`src/rtl/result_packet_tx.sv`:
```
// Result packet transmitter: captures Black-Scholes results on the rising edge of BS_DONE,
// queues them in a small FIFO and streams each as a two-beat valid/ready packet.
module result_packet_tx #(
  parameter int DEPTH = 4
) (
  input  logic                   clock,
  input  logic                   reset,
  input  logic                   BS_DONE,
  input  logic [31:0]            opt_id,
  input  logic [31:0]            otype,
  input  logic [31:0]            price,
  input  logic                   tx_ready,
  output logic                   tx_valid,
  output logic [31:0]            tx_data,
  output logic                   tx_last,
  output logic                   full,
  output logic                   overflow,
  output logic [$clog2(DEPTH):0] count
);

  localparam int PTR_W = $clog2(DEPTH);
  localparam int CNT_W = PTR_W + 1;

  typedef enum logic [1:0] {
    IDLE  = 2'd0,
    SEND0 = 2'd1,
    SEND1 = 2'd2
  } tx_state_e;

  tx_state_e        state, state_next;
  logic             prev_bs_done;
  logic [PTR_W-1:0] wr_ptr, rd_ptr;
  logic [CNT_W-1:0] count_next;
  logic             capture, pop, push, drop;

  logic [31:0] word0_mem [DEPTH];
  logic [31:0] price_mem [DEPTH];

  // Only opt_id[31:1] and otype[0] are carried in the packet.
  logic unused_input_bits;
  assign unused_input_bits = ^{opt_id[0], otype[31:1]};

  assign full = (count == CNT_W'(DEPTH));

  always_comb begin
    capture = BS_DONE && !prev_bs_done;
    pop     = (state == SEND1) && tx_ready;
    // A capture while full survives only if the head leaves at the same edge.
    push    = capture && (!full || pop);
    drop    = capture && full && !pop;
  end

  always_comb begin
    count_next = count;
    unique case ({push, pop})
      2'b10:   count_next = count + CNT_W'(1);
      2'b01:   count_next = count - CNT_W'(1);
      default: count_next = count;
    endcase
  end

  // NOTE: sequential state uses non-blocking assignments so every register samples
  // the pre-edge values of its neighbours, regardless of process evaluation order.
  always_ff @(posedge clock) begin
    if (reset) begin
      state        <= IDLE;
      prev_bs_done <= 1'b0;
      wr_ptr       <= '0;
      rd_ptr       <= '0;
      count        <= '0;
      overflow     <= 1'b0;
    end else begin
      state        <= state_next;
      prev_bs_done <= BS_DONE;
      count        <= count_next;
      if (push) wr_ptr <= wr_ptr + PTR_W'(1);
      if (pop)  rd_ptr <= rd_ptr + PTR_W'(1);
      if (drop) overflow <= 1'b1;
    end
  end

  // NOTE: the storage array is deliberately left out of reset; the pointers and
  // count define which entries are valid, so clearing the data buys nothing.
  always_ff @(posedge clock) begin
    if (push) begin
      word0_mem[wr_ptr] <= {opt_id[31:1], otype[0]};
      price_mem[wr_ptr] <= price;
    end
  end

  // NOTE: every signal assigned in this block gets a default first, so no path
  // through the case statement can leave it unassigned and infer a latch.
  always_comb begin
    state_next = state;
    unique case (state)
      IDLE:    if (count != '0) state_next = SEND0;
      SEND0:   if (tx_ready)    state_next = SEND1;
      SEND1:   if (tx_ready)    state_next = (count_next != '0) ? SEND0 : IDLE;
      default: state_next = IDLE;
    endcase
  end

  // Outputs depend only on the state register and the FIFO head, never on tx_ready.
  always_comb begin
    tx_valid = 1'b0;
    tx_last  = 1'b0;
    tx_data  = '0;
    unique case (state)
      SEND0: begin
        tx_valid = 1'b1;
        tx_data  = word0_mem[rd_ptr];
      end
      SEND1: begin
        tx_valid = 1'b1;
        tx_last  = 1'b1;
        tx_data  = price_mem[rd_ptr];
      end
      default: ;
    endcase
  end

endmodule

```
`config.mk`:
```
export PLATFORM = ihp-sg13g2
export DESIGN_NAME = result_packet_tx
export DESIGN_NICKNAME = d
export VERILOG_FILES = /design/src/rtl/result_packet_tx.sv
export SDC_FILE = /design/constraint.sdc
export NUM_CORES = 1
export LEC_CHECK = 0
export BUFFER_PORTS_ARGS = -buffer_cell sg13g2_buf_2
export CAP_MARGIN = 20
export CORE_UTILIZATION = 45
export CTS_BUF_LIST = sg13g2_buf_16
export CTS_CLUSTER_SIZE = 6
export DETAILED_ROUTE_END_ITERATION = 8
export GPL_ROUTABILITY_DRIVEN = 0
export GPL_TIMING_DRIVEN = 1
export PLACE_DENSITY = 0.74
export SKIP_CTS_REPAIR_TIMING = 1
export SYNTH_ARGS = -nofsm -noshare
export SYNTH_HDL_FRONTEND = slang
export SYNTH_SLANG_ARGS = --single-unit
```
`constraint.sdc`:
```
create_clock -name clock -period 1.53 [get_ports clock]
set_clock_uncertainty 0.15 [all_clocks]
set_input_delay 0.153 -clock clock [delete_from_list [all_inputs] [get_ports clock]]
set_output_delay 0.153 -clock clock [all_outputs]
set_load 0.01 [all_outputs]
```
# ---- Word-level counts from Yosys, hierarchy flattened
# Memory sizes are Yosys's and may differ from the RTL's. A register that Yosys moved wholly into a read port is not among the register bits.
# Index checks and enable logic that the tools add are counted.
dict set report totals {
  register_bits 11
  ramBits 256
  in_bits 100
  out_inout_bits 39
  elab_cells 49
  n_memories 2
}
# memory depth width read_ports rd_clocked_by_memory_dff wr line_no
set memory_table {}
lappend memory_table {price_mem 4 32 1 1 1 37} ;# logic [31:0] price_mem [DEPTH];
lappend memory_table {word0_mem 4 32 1 1 1 36} ;# logic [31:0] word0_mem [DEPTH];
dict set report classes {
  addsub 4
  eq_ne 8
  muxes 15
  n_reduce_logical 14
}
# op n
set ops {}
lappend ops {{$pmux W32 S2} 1}
lappend ops {{$mux W2} 7}
lappend ops {{$ne A2 B2 Y1 const B} 3}
lappend ops {{$pmux W2 S3} 1}
lappend ops {{$pmux W3 S2} 1}
lappend ops {{$reduce_bool A3 Y1} 2}
lappend ops {{$logic_and A1 B1 Y1} 5}
lappend ops {{$mux W1} 5}
lappend ops {{$add A2 B1 Y2 const B} 2}
lappend ops {{$eq A2 B1 Y1 const B} 2}
lappend ops {{$eq A2 B2 Y1 const B} 2}
lappend ops {{$add A3 B1 Y3 const B} 1}
lappend ops {{$eq A3 B3 Y1 const B} 1}
lappend ops {{$logic_not A1 Y1} 3}
lappend ops {{$reduce_and A3 Y1} 1}
lappend ops {{$sub A3 B1 Y3 const B} 1}
lappend ops {{$logic_not A2 Y1} 1}
lappend ops {{$reduce_or A2 Y1} 1}
lappend ops {{$logic_or A1 B1 Y1} 1}

# ---- Longest topological paths before layout
# Gate-level depths: netlist (run 1).
dict set report depth {
  ltp_word 10
  ltp_mapped 9
  depth_no_buf 4
}

# ---- Least setup slack after synthesis (run 1)
# OpenSTA, ideal clock, no wires.
dict set report synth_timing {
  path_kind {register -> register}
  startpoint {reg state[1]}
  endpoint {mem price_mem[2][0]}
  setup_ns 0.118
  arrival_ns 1.090
  t_required_ns 1.262
  setup_slack_ns 0.172
  stages_incl_launch_ff 9
  n_path_buf 4
  synth_period_minus_slack_ns 1.358
  path_cell_list {dfrbpq_1 nand3b_1 buf_4 and3_2 buf_4 or4_1 buf_8 buf_16 mux2_1}
}
dict set report synth_via {
  elab_chain_len 6
}
# item line_no
set synth_lines {}
lappend synth_lines {{from (decl)} 30} ;# tx_state_e state, state_next;
lappend synth_lines {{from (signal assigned)} 73} ;# state <= state_next;
lappend synth_lines {{$eq A2 B2 Y1} 47} ;# pop = (state == SEND1) && tx_ready;
lappend synth_lines {{$logic_and A1 B1 Y1} 47}
lappend synth_lines {{$logic_or A1 B1 Y1} 49} ;# push = capture && (!full || pop);
lappend synth_lines {{$logic_and A1 B1 Y1} 49}
lappend synth_lines {{$mux W1} 85} ;# if (push) begin
lappend synth_lines {{$mux W1 (implied by the code)} 87} ;# price_mem[wr_ptr] <= price;
lappend synth_lines {{to (decl)} 37}
# Every way passes these cells.

==> results.json, run 1 <==
{
  "drv_fanout": 0,
  "synth_sequential_area_ratio": 0.589,
  "average_size_of_a_mapped_cell_um2": 29.0,
  "r2r-end": "price_mem[0][15]$_DFFE_PP_",
  "max_slew.worst_pin.slew_ns": 0.223,
  "wl_metal2_um": 21200,
  "metal4RoutedLength_um": 255,
  "worst-r2r-cell-count": 6,
  "worst-path-stages": 6,
  "crit_path_end_kind": "primary output",
  "hp-start": "tx_ready",
  "via_count": 7289,
  "cts_max_level": 3,
  "cts.path.max_buffers": 3,
  "pre_antenna_drt_iters": 4,
  "fp.dieArea_mm2": 0.0665,
  "place.port_buffers": 106,
  "power_leakage_nw": 1490,
  "n_fill_cell": 2207,
  "insertedDiodeCount": 0,
  "synth_commonest_cells": "sg13g2_dfrbpq_1 (269), sg13g2_mux2_1 (258), sg13g2_mux4_1 (64)",
  "synth_cell_type_count": 31,
  "final_period_minus_worst_setup_slack_ns": 1.53,
  "crit_fanout": 8,
  "overall_overflow_remaining_after_global_route": 0,
  "syn-cell-area_mm2": 0.0224,
  "yosys-top-cells-area": "sg13g2_dfrbpq_1 (59%), sg13g2_mux2_1 (21%), sg13g2_mux4_1 (11%), sg13g2_a22oi_1 (1.6%), sg13g2_buf_8 (1.6%)",
  "ff2ff_setup_slack_ns": 0.07,
  "critPathKind": "reg2out",
  "max_cap_violation_count": 0,
  "drt-vias-per-instance": 5.59,
  "drive_gt1_frac": 0.193,
  "tap-cell-count": 0,
  "fp.dieW_um": 258,
  "numCtsBuffers": 54,
  "cts_root_buffer": "sg13g2_buf_16",
  "cts_tree": "built",
  "path_buf_inv": 4,
  "tritoncts_num_sinks": 269,
  "std_cell_rows": 58,
  "peakVddDrop_v": 0.0141,
  "core_region_area_mm2": 0.0487,
  "drt-initial-drc-count": 261,
  "worst_setup_path_endpoint": "tx_data[6]",
  "cp_slowest_cell": "sg13g2_dfrbpq_2",
  "placed_cell_area_mm2": 0.0254,
  "floorplan.die.height_um": 258,
  "timing.slew.headroom": 0.911,
  "ys_ff_latch": 269,
  "timing_hold_violations_final": 0,
  "achievable-frequency_ghz": 0.656,
  "detailroute.wirelength.metal3_um": 17200,
  "min_path_type": "in2reg",
  "remaining_drc_errors": 0,
  "worst-endpoint-required_ns": 1.23,
  "detail_route.wirelength_um": 38700,
  "rr_startpoint": "state[0]$_SDFFE_PP0P_",
  "grt_start_max_net_pins": 9,
  "antenna_violating_nets_post_route": 0,
  "area_growth_pct": 31.9,
  "vias_in_the_first_global_route": 7837,
  "post-dp-hpwl_um": 28500,
  "final_design_area_no_fill_mm2": 0.0295,
  "grt_util_all_layers": 0.0763,
  "cp_cell_sequence": "buf_8, buf_4, mux4_1, a22oi_1, inv_1, buf_2",
  "layout_worst_path_cycle_share": 0.997,
  "report.power.total_mw": 22.5,
  "detail_route.wl_per_cell_um": 29.7,
  "yosysMostFrequentCell": "sg13g2_dfrbpq_1",
  "final_max_slew_viol_count": 0,
  "num_io_pins": 139,
  "path_delay_family": "buffers and inverters",
  "initial_utilization": 0.459,
  "grt_setup_unrepaired": "yes",
  "clkLatencyLatePin_ns": 0.27,
  "antenna_violations_before_repair": 0,
  "ys.flop_type": "sg13g2_dfrbpq_1",
  "path_clk_slew_ns": 0.02,
  "finalSetupViolations": 0,
  "grt_pass1_wl_um": 58300,
  "power.density_mw_per_mm2": 762,
  "synthDominantCellAreaShare": 0.589,
  "synth_area_leader_cell": "sg13g2_dfrbpq_1",
  "startpoint_type": "register",
  "synthesis.instances": 771,
  "critical_path_at_ns": 1.22,
  "synth-warning-count": 1,
  "fin_nets": 1401,
  "critPathMaxStageDelay_ns": 0.23,
  "run_status": "complete, no violations"
}
-- tightest hold or removal path, stage by stage --
cell	delay, ns
sg13g2_buf_2	0.07
sg13g2_buf_1	0.11
sg13g2_a22oi_1	0.09
sg13g2_nor2_1	0.04
-- how the worst min path moves through the flow --
stage | cells past startpoint | end
after global routing | 4 | state[1]$_SDFFE_PP0P_
after detailed placement | 1 | price_mem[0][1]$_DFFE_PP_
after floorplan | 1 | prev_bs_done$_SDFF_PP0_
final | 4 | state[1]$_SDFFE_PP0P_
after CTS | 2 | prev_bs_done$_SDFF_PP0_
after global placement | 1 | price_mem[0][20]$_DFFE_PP_
-- metrics by stage --
step | utilization | TNS, ns | hold WS, ns | cells | setup WS [ns]
finish | 0.605 | 0 | 0.0873 | 1303 | 0.00451
global route | 0.605 | -1.52 | 0.0871 | 1303 | -0.0868
CTS | 0.574 | -3.15 | -0.118 | 1233 | -0.166
detailed placement | 0.521 | 0 | 0.161 | 1175 | 0.00692
global placement | 0.521 | 0 | 0.158 | 1175 | 0.0412
floorplan | - | 0 | 0.0931 | 1039 | 0.172
-- sequential cells by signal (all words and copies together) (netlist names), named ones only --
name	count
price_mem	128
word0_mem	128
count	3
rd_ptr	2
state	2
wr_ptr	2
overflow	1
prev_bs_done	1
-- cell usage in the layout, fill, tap and decap left out, drive strengths merged, types with 3 or more instances in the layout --
cell type | Yosys | routed
mux4 | 64 | 64
inv | 33 | 34
and2 | 3 | 3
tiehi | 1 | 269
o21ai | 3 | 3
buf | 60 | 257
nor2b | 7 | 7
nor4 | 3 | 3
nor2 | 12 | 12
a21oi | 4 | 4
dfrbpq | 269 | 269
a22oi | 34 | 34
mux2 | 258 | 258
dlygate4sd3 | 0 | 66
-- where the power goes --
part	internal [mW]	total (mW)	switching (mW)
clock	5.40	7.72	2.31
sequential	11.8	12.4	0.592
combinational	1.55	2.34	0.794
total	18.8	22.5	3.70
-- cell type report --
cell class	instances	area (um2)	share of cell area
inverters	33	185	0.00628
flip-flops and latches	269	13200	0.447
clock buffers	57	2590	0.0877
multi-input cells	408	8010	0.272
repair buffers	266	3560	0.121
tie cells	269	1950	0.0662
clock inverters	1	5.44	0.000185
-- metal layers --
layer | global-route usage | vias to the layer above | part of all wire
Metal5 | 0 | - | 0
Metal4 | 0 | 0 | 0.0066
Metal3 | 0.124 | 45 | 0.45
Metal2 | 0.186 | 3299 | 0.55
Metal1 | - | 3945 | -
-- cell families (layout without fill, tap and decap cells) --
group	count (synthesis)	in the layout	synth area share
multiplexers	322	322	0.318
AND/OR/NAND/NOR	41	41	0.0175
XOR/XNOR	3	3	0.00195
buffers and inverters	93	357	0.0523
AO/OA/AOI/OAI	42	42	0.0200
flip-flops	269	269	0.589
other	1	269	0.000325
Power figures use the tool's default switching activity.
==> inputs of run 2 (changes only) <==
- CORE_MARGIN: not set -> 25
- GPL_TIMING_DRIVEN: 1 -> not set
==> results.json, run 2 (synthesized netlist as in run 1, its figures left out) <==
{
  "run_status": "complete, but fails checks",
  "failed_checks": "negative setup slack",
  "timing.slew.headroom": 0.919,
  "antenna_violations_before_repair": 0,
  "sequential_cell_area_mm2": 0.0132,
  "crit_path_end_kind": "primary output",
  "detail_route.wl_per_cell_um": 29.9,
  "drive_gt1_frac": 0.195,
  "cts_tree": "built",
  "drv_fanout": 0,
  "fin_nets": 1418,
  "critPathKind": "reg2out",
  "max_slew.worst_pin.slew_ns": 0.203,
  "report.power.total_mw": 22.5,
  "vias_in_the_first_global_route": 7934,
  "setup_ws_ns": -0.0194,
  "area_growth_pct": 32.3,
  "layout_worst_path_cycle_share": 1.01,
  "cts.path.max_buffers": 3,
  "grt_start_max_net_pins": 9,
  "post-dp-hpwl_um": 29600,
  "timing_hold_violations_final": 0,
  "via_count": 7322,
  "placed_cell_area_mm2": 0.0253,
  "tap-cell-count": 0,
  "final_max_slew_viol_count": 0,
  "fin_setup_tns_ns": -0.103,
  "drt-initial-drc-count": 339,
  "top_library_cells_by_usage_in_the_layout_fill_and_taps_aside": "sg13g2_tiehi (269), sg13g2_dfrbpq_1 (268), sg13g2_mux2_1 (258)",
  "min_path_type": "in2reg",
  "crit_fanout": 8,
  "remaining_drc_errors": 0,
  "detailroute.wirelength.metal3_um": 16300,
  "cts_root_buffer": "sg13g2_buf_16",
  "biggestRegsByFlops": "price_mem (128), word0_mem (128), count (3)",
  "achievable-frequency_ghz": 0.645,
  "clkLatencyLatePin_ns": 0.27,
  "max_cap_violation_count": 0,
  "tritoncts_num_sinks": 269,
  "path_clk_slew_ns": 0.02,
  "final_period_minus_worst_setup_slack_ns": 1.55,
  "overall_overflow_remaining_after_global_route": 0,
  "fp.dieW_um": 273,
  "grt_setup_unrepaired": "yes",
  "wl_metal2_um": 22500,
  "power_leakage_nw": 1470,
  "finalSetupViolations": 10,
  "mostFrequentLayoutCell": "sg13g2_tiehi",
  "cts_max_level": 3,
  "peakVddDrop_v": 0.00631,
  "multiInputGateArea_mm2": 0.00801,
  "top_layer_used": "Metal4",
  "n_fill_cell": 2241,
  "worst-endpoint-required_ns": 1.23,
  "final_design_area_no_fill_mm2": 0.0296,
  "detail_route.wirelength_um": 39500,
  "grt_util_all_layers": 0.0682,
  "place_ws_ns": -0.0312,
  "pre_antenna_drt_iters": 4,
  "num_io_pins": 139,
  "metal4RoutedLength_um": 692,
  "place.port_buffers": 106,
  "core_region_area_mm2": 0.0487,
  "critical_path_at_ns": 1.25,
  "fp.dieArea_mm2": 0.0745,
  "std_cell_rows": 58,
  "grt_pass1_wl_um": 58400,
  "initial_utilization": 0.459,
  "numCtsBuffers": 54,
  "drt-vias-per-instance": 5.55,
  "floorplan.die.height_um": 273,
  "startpoint_type": "register",
  "antenna_violating_nets_post_route": 0,
  "finalHoldWorstSlack_ns": 0.0734,
  "insertedDiodeCount": 0,
  "power.density_mw_per_mm2": 760
}
==> run 2: changes by cell type in the layout (fill, tap and decap cells not counted), sizes merged <==
cell  delta
buf     +17
==> run 2: power by group <==
group / switching [mW] / total (mW) / internal (mW)
sequential: 0.603 / 12.4 / 11.8
combinational: 0.796 / 2.38 / 1.58
clock: 2.30 / 7.71 / 5.40
total: 3.70 / 22.5 / 18.8
==> run 2: worst max-delay path: stages, from the launching register on <==
cell and delay (ns):
sg13g2_dfrbpq_2 0.25, sg13g2_buf_16 0.11, sg13g2_buf_16 0.08, sg13g2_buf_1 0.09
sg13g2_mux4_1 0.23, sg13g2_a22oi_1 0.09, sg13g2_inv_1 0.04, sg13g2_buf_2 0.09
==> run 2: path summary, 6_finish.rpt <==
kind                                             from                        end  slack, ns  depth (start not counted)
worst max-delay path                         register                 tx_data[2]      -0.02                          7
worst min-delay path                          BS_DONE      overflow$_SDFFE_PP0P_       0.07                          4
worst max register to register  state[0]$_SDFFE_PP0P_  price_mem[2][6]$_DFFE_PP_       0.09                          6
worst min register to register  overflow$_SDFFE_PP0P_      overflow$_SDFFE_PP0P_       0.16                          2
==> run 2: through the flow <==
step                      instances   util
after floorplan                1039      -
after global placement         1182  0.520
after detailed placement       1182  0.520
after CTS                      1240  0.573
after global routing           1320  0.607
final                          1320  0.607
==> run 2: cell type report <==
cell class                      instances  share of cell area
Clock buffer                           57              0.0874
Clock inverter                          1            0.000184
Inverter                               33             0.00632
Multi-Input combinational cell        408               0.271
Sequential cell                       269               0.446
Tie cell                              269              0.0660
Timing Repair Buffer                  283               0.124
==> run 2: per-layer routing <==
layer	vias up	track usage
Metal1	3969	-
Metal2	3289	0.174
Metal3	64	0.105
Metal4	0	0.000349
Metal5	-	0
==> inputs of run 3 (changes only) <==
- PLACE_DENSITY: 0.74 -> 0.76
- clock period: 1.53 -> 1.4 ns (I/O delays scaled with it)
==> results.json, run 3 (synthesized netlist as in run 1, its figures left out) <==
{
  "cts.path.max_buffers": 3,
  "final_core_util": 0.624,
  "numCtsBuffers": 54,
  "worst-endpoint-required_ns": 1.11,
  "max_cap_violation_count": 0,
  "max_slew.worst_pin.slew_ns": 0.231,
  "crit_fanout": 8,
  "failed_checks": "negative setup slack",
  "core_region_area_mm2": 0.0487,
  "cts_tree": "built",
  "layout.cells.non_filler": 1338,
  "vias_in_the_first_global_route": 7933,
  "tap-cell-count": 0,
  "fin_nets": 1436,
  "hp-start": "tx_ready",
  "tritoncts_num_sinks": 269,
  "std_cell_rows": 58,
  "startpoint_type": "register",
  "drv_fanout": 0,
  "drt-initial-drc-count": 270,
  "overall_overflow_remaining_after_global_route": 0,
  "final_period_minus_worst_setup_slack_ns": 1.51,
  "via_count": 7536,
  "cts_root_buffer": "sg13g2_buf_16",
  "biggestRegsByFlops": "price_mem (128), word0_mem (128), count (3)",
  "grt_pass1_wl_um": 59900,
  "grt_start_max_net_pins": 9,
  "num_io_pins": 139,
  "floorplan.die.height_um": 273,
  "grt_setup_unrepaired": "yes",
  "place_ws_ns": -0.157,
  "detail_route.wl_per_cell_um": 30.9,
  "fp.dieW_um": 273,
  "min_path_type": "in2reg",
  "initial_utilization": 0.459,
  "place.port_buffers": 106,
  "achievable-frequency_ghz": 0.663,
  "grt_util_all_layers": 0.0702,
  "insertedDiodeCount": 0,
  "timing.slew.headroom": 0.908,
  "fin_setup_tns_ns": -4.72,
  "power_leakage_nw": 1440,
  "crit_path_end_kind": "primary output",
  "layout_worst_path_cycle_share": 1.08,
  "clkLatencyLatePin_ns": 0.26,
  "pre_antenna_drt_iters": 4,
  "place.detailed.instances": 1191,
  "fp.dieArea_mm2": 0.0745,
  "peakVddDrop_v": 0.00944,
  "final_max_slew_viol_count": 0,
  "remaining_drc_errors": 0,
  "report.power.total_mw": 24.8,
  "cts_max_level": 3,
  "drive_gt1_frac": 0.206,
  "post-dp-hpwl_um": 30100,
  "top_library_cells_by_usage_in_the_layout_fill_and_taps_aside": "sg13g2_tiehi (269), sg13g2_dfrbpq_1 (267), sg13g2_mux2_1 (258)",
  "critPathKind": "reg2out",
  "timing_hold_violations_final": 0,
  "detail_route.wirelength_um": 41300,
  "area_growth_pct": 35.9,
  "run_status": "complete, but fails checks",
  "path_clk_slew_ns": 0.02,
  "antenna_violating_nets_post_route": 0,
  "drt-vias-per-instance": 5.63,
  "critical_path_at_ns": 1.22,
  "setup_ws_ns": -0.109,
  "finalSetupViolations": 68,
  "power.density_mw_per_mm2": 816,
  "antenna_violations_before_repair": 0,
  "ff2ff_setup_slack_ns": -0.09,
  "rr_startpoint": "state[1]$_SDFFE_PP0P_",
  "mostFrequentLayoutCell": "sg13g2_tiehi"
}
## run 3: worst max-delay path, cell delays in order (launching register included)
cell	delay (ns)
sg13g2_dfrbpq_2	0.23
sg13g2_buf_16	0.11
sg13g2_buf_16	0.08
sg13g2_buf_16	0.07
sg13g2_mux4_1	0.21
sg13g2_a22oi_1	0.11
sg13g2_inv_1	0.05
sg13g2_buf_2	0.09
## run 3: report_power, final
| group | internal (mW) | switching (mW) | total (mW) |
|---|---|---|---|
| registers | 12.9 | 0.661 | 13.6 |
| clock network | 5.91 | 2.55 | 8.46 |
| logic | 1.84 | 0.932 | 2.77 |
## run 3: final timing paths
check / end / cells after the start
worst max-delay path: tx_data[9] / 7
worst min-delay path: state[1]$_SDFFE_PP0P_ / 4
worst max register to register: word0_mem[3][10]$_DFFE_PP_ / 9
worst min register to register: word0_mem[1][28]$_DFFE_PP_ / 1
## run 3: per-layer routing
metal	wire length, um	global-route usage
Metal3	17300	0.111
Metal2	23600	0.176
Metal5	0	0
Metal4	376	0
## run 3: area by class of cell
class                           count  area [um2]
Tie cell                          269        1950
Clock inverter                      1        5.44
Fill cell                        2195       18300
Clock buffer                       57        2590
Sequential cell                   269       13200
Multi-Input combinational cell    408        8010
Timing Repair Buffer              301        4470
Inverter                           33         185
## run 3: per-stage QoR
stage / area (um2) / hold WS, ns
floorplan: 24300 / 0.0801
global route: 30400 / 0.0702
detailed placement: 25700 / 0.160
global placement: 25700 / 0.158
CTS: 28300 / -0.131
finish: 30400 / 0.0821
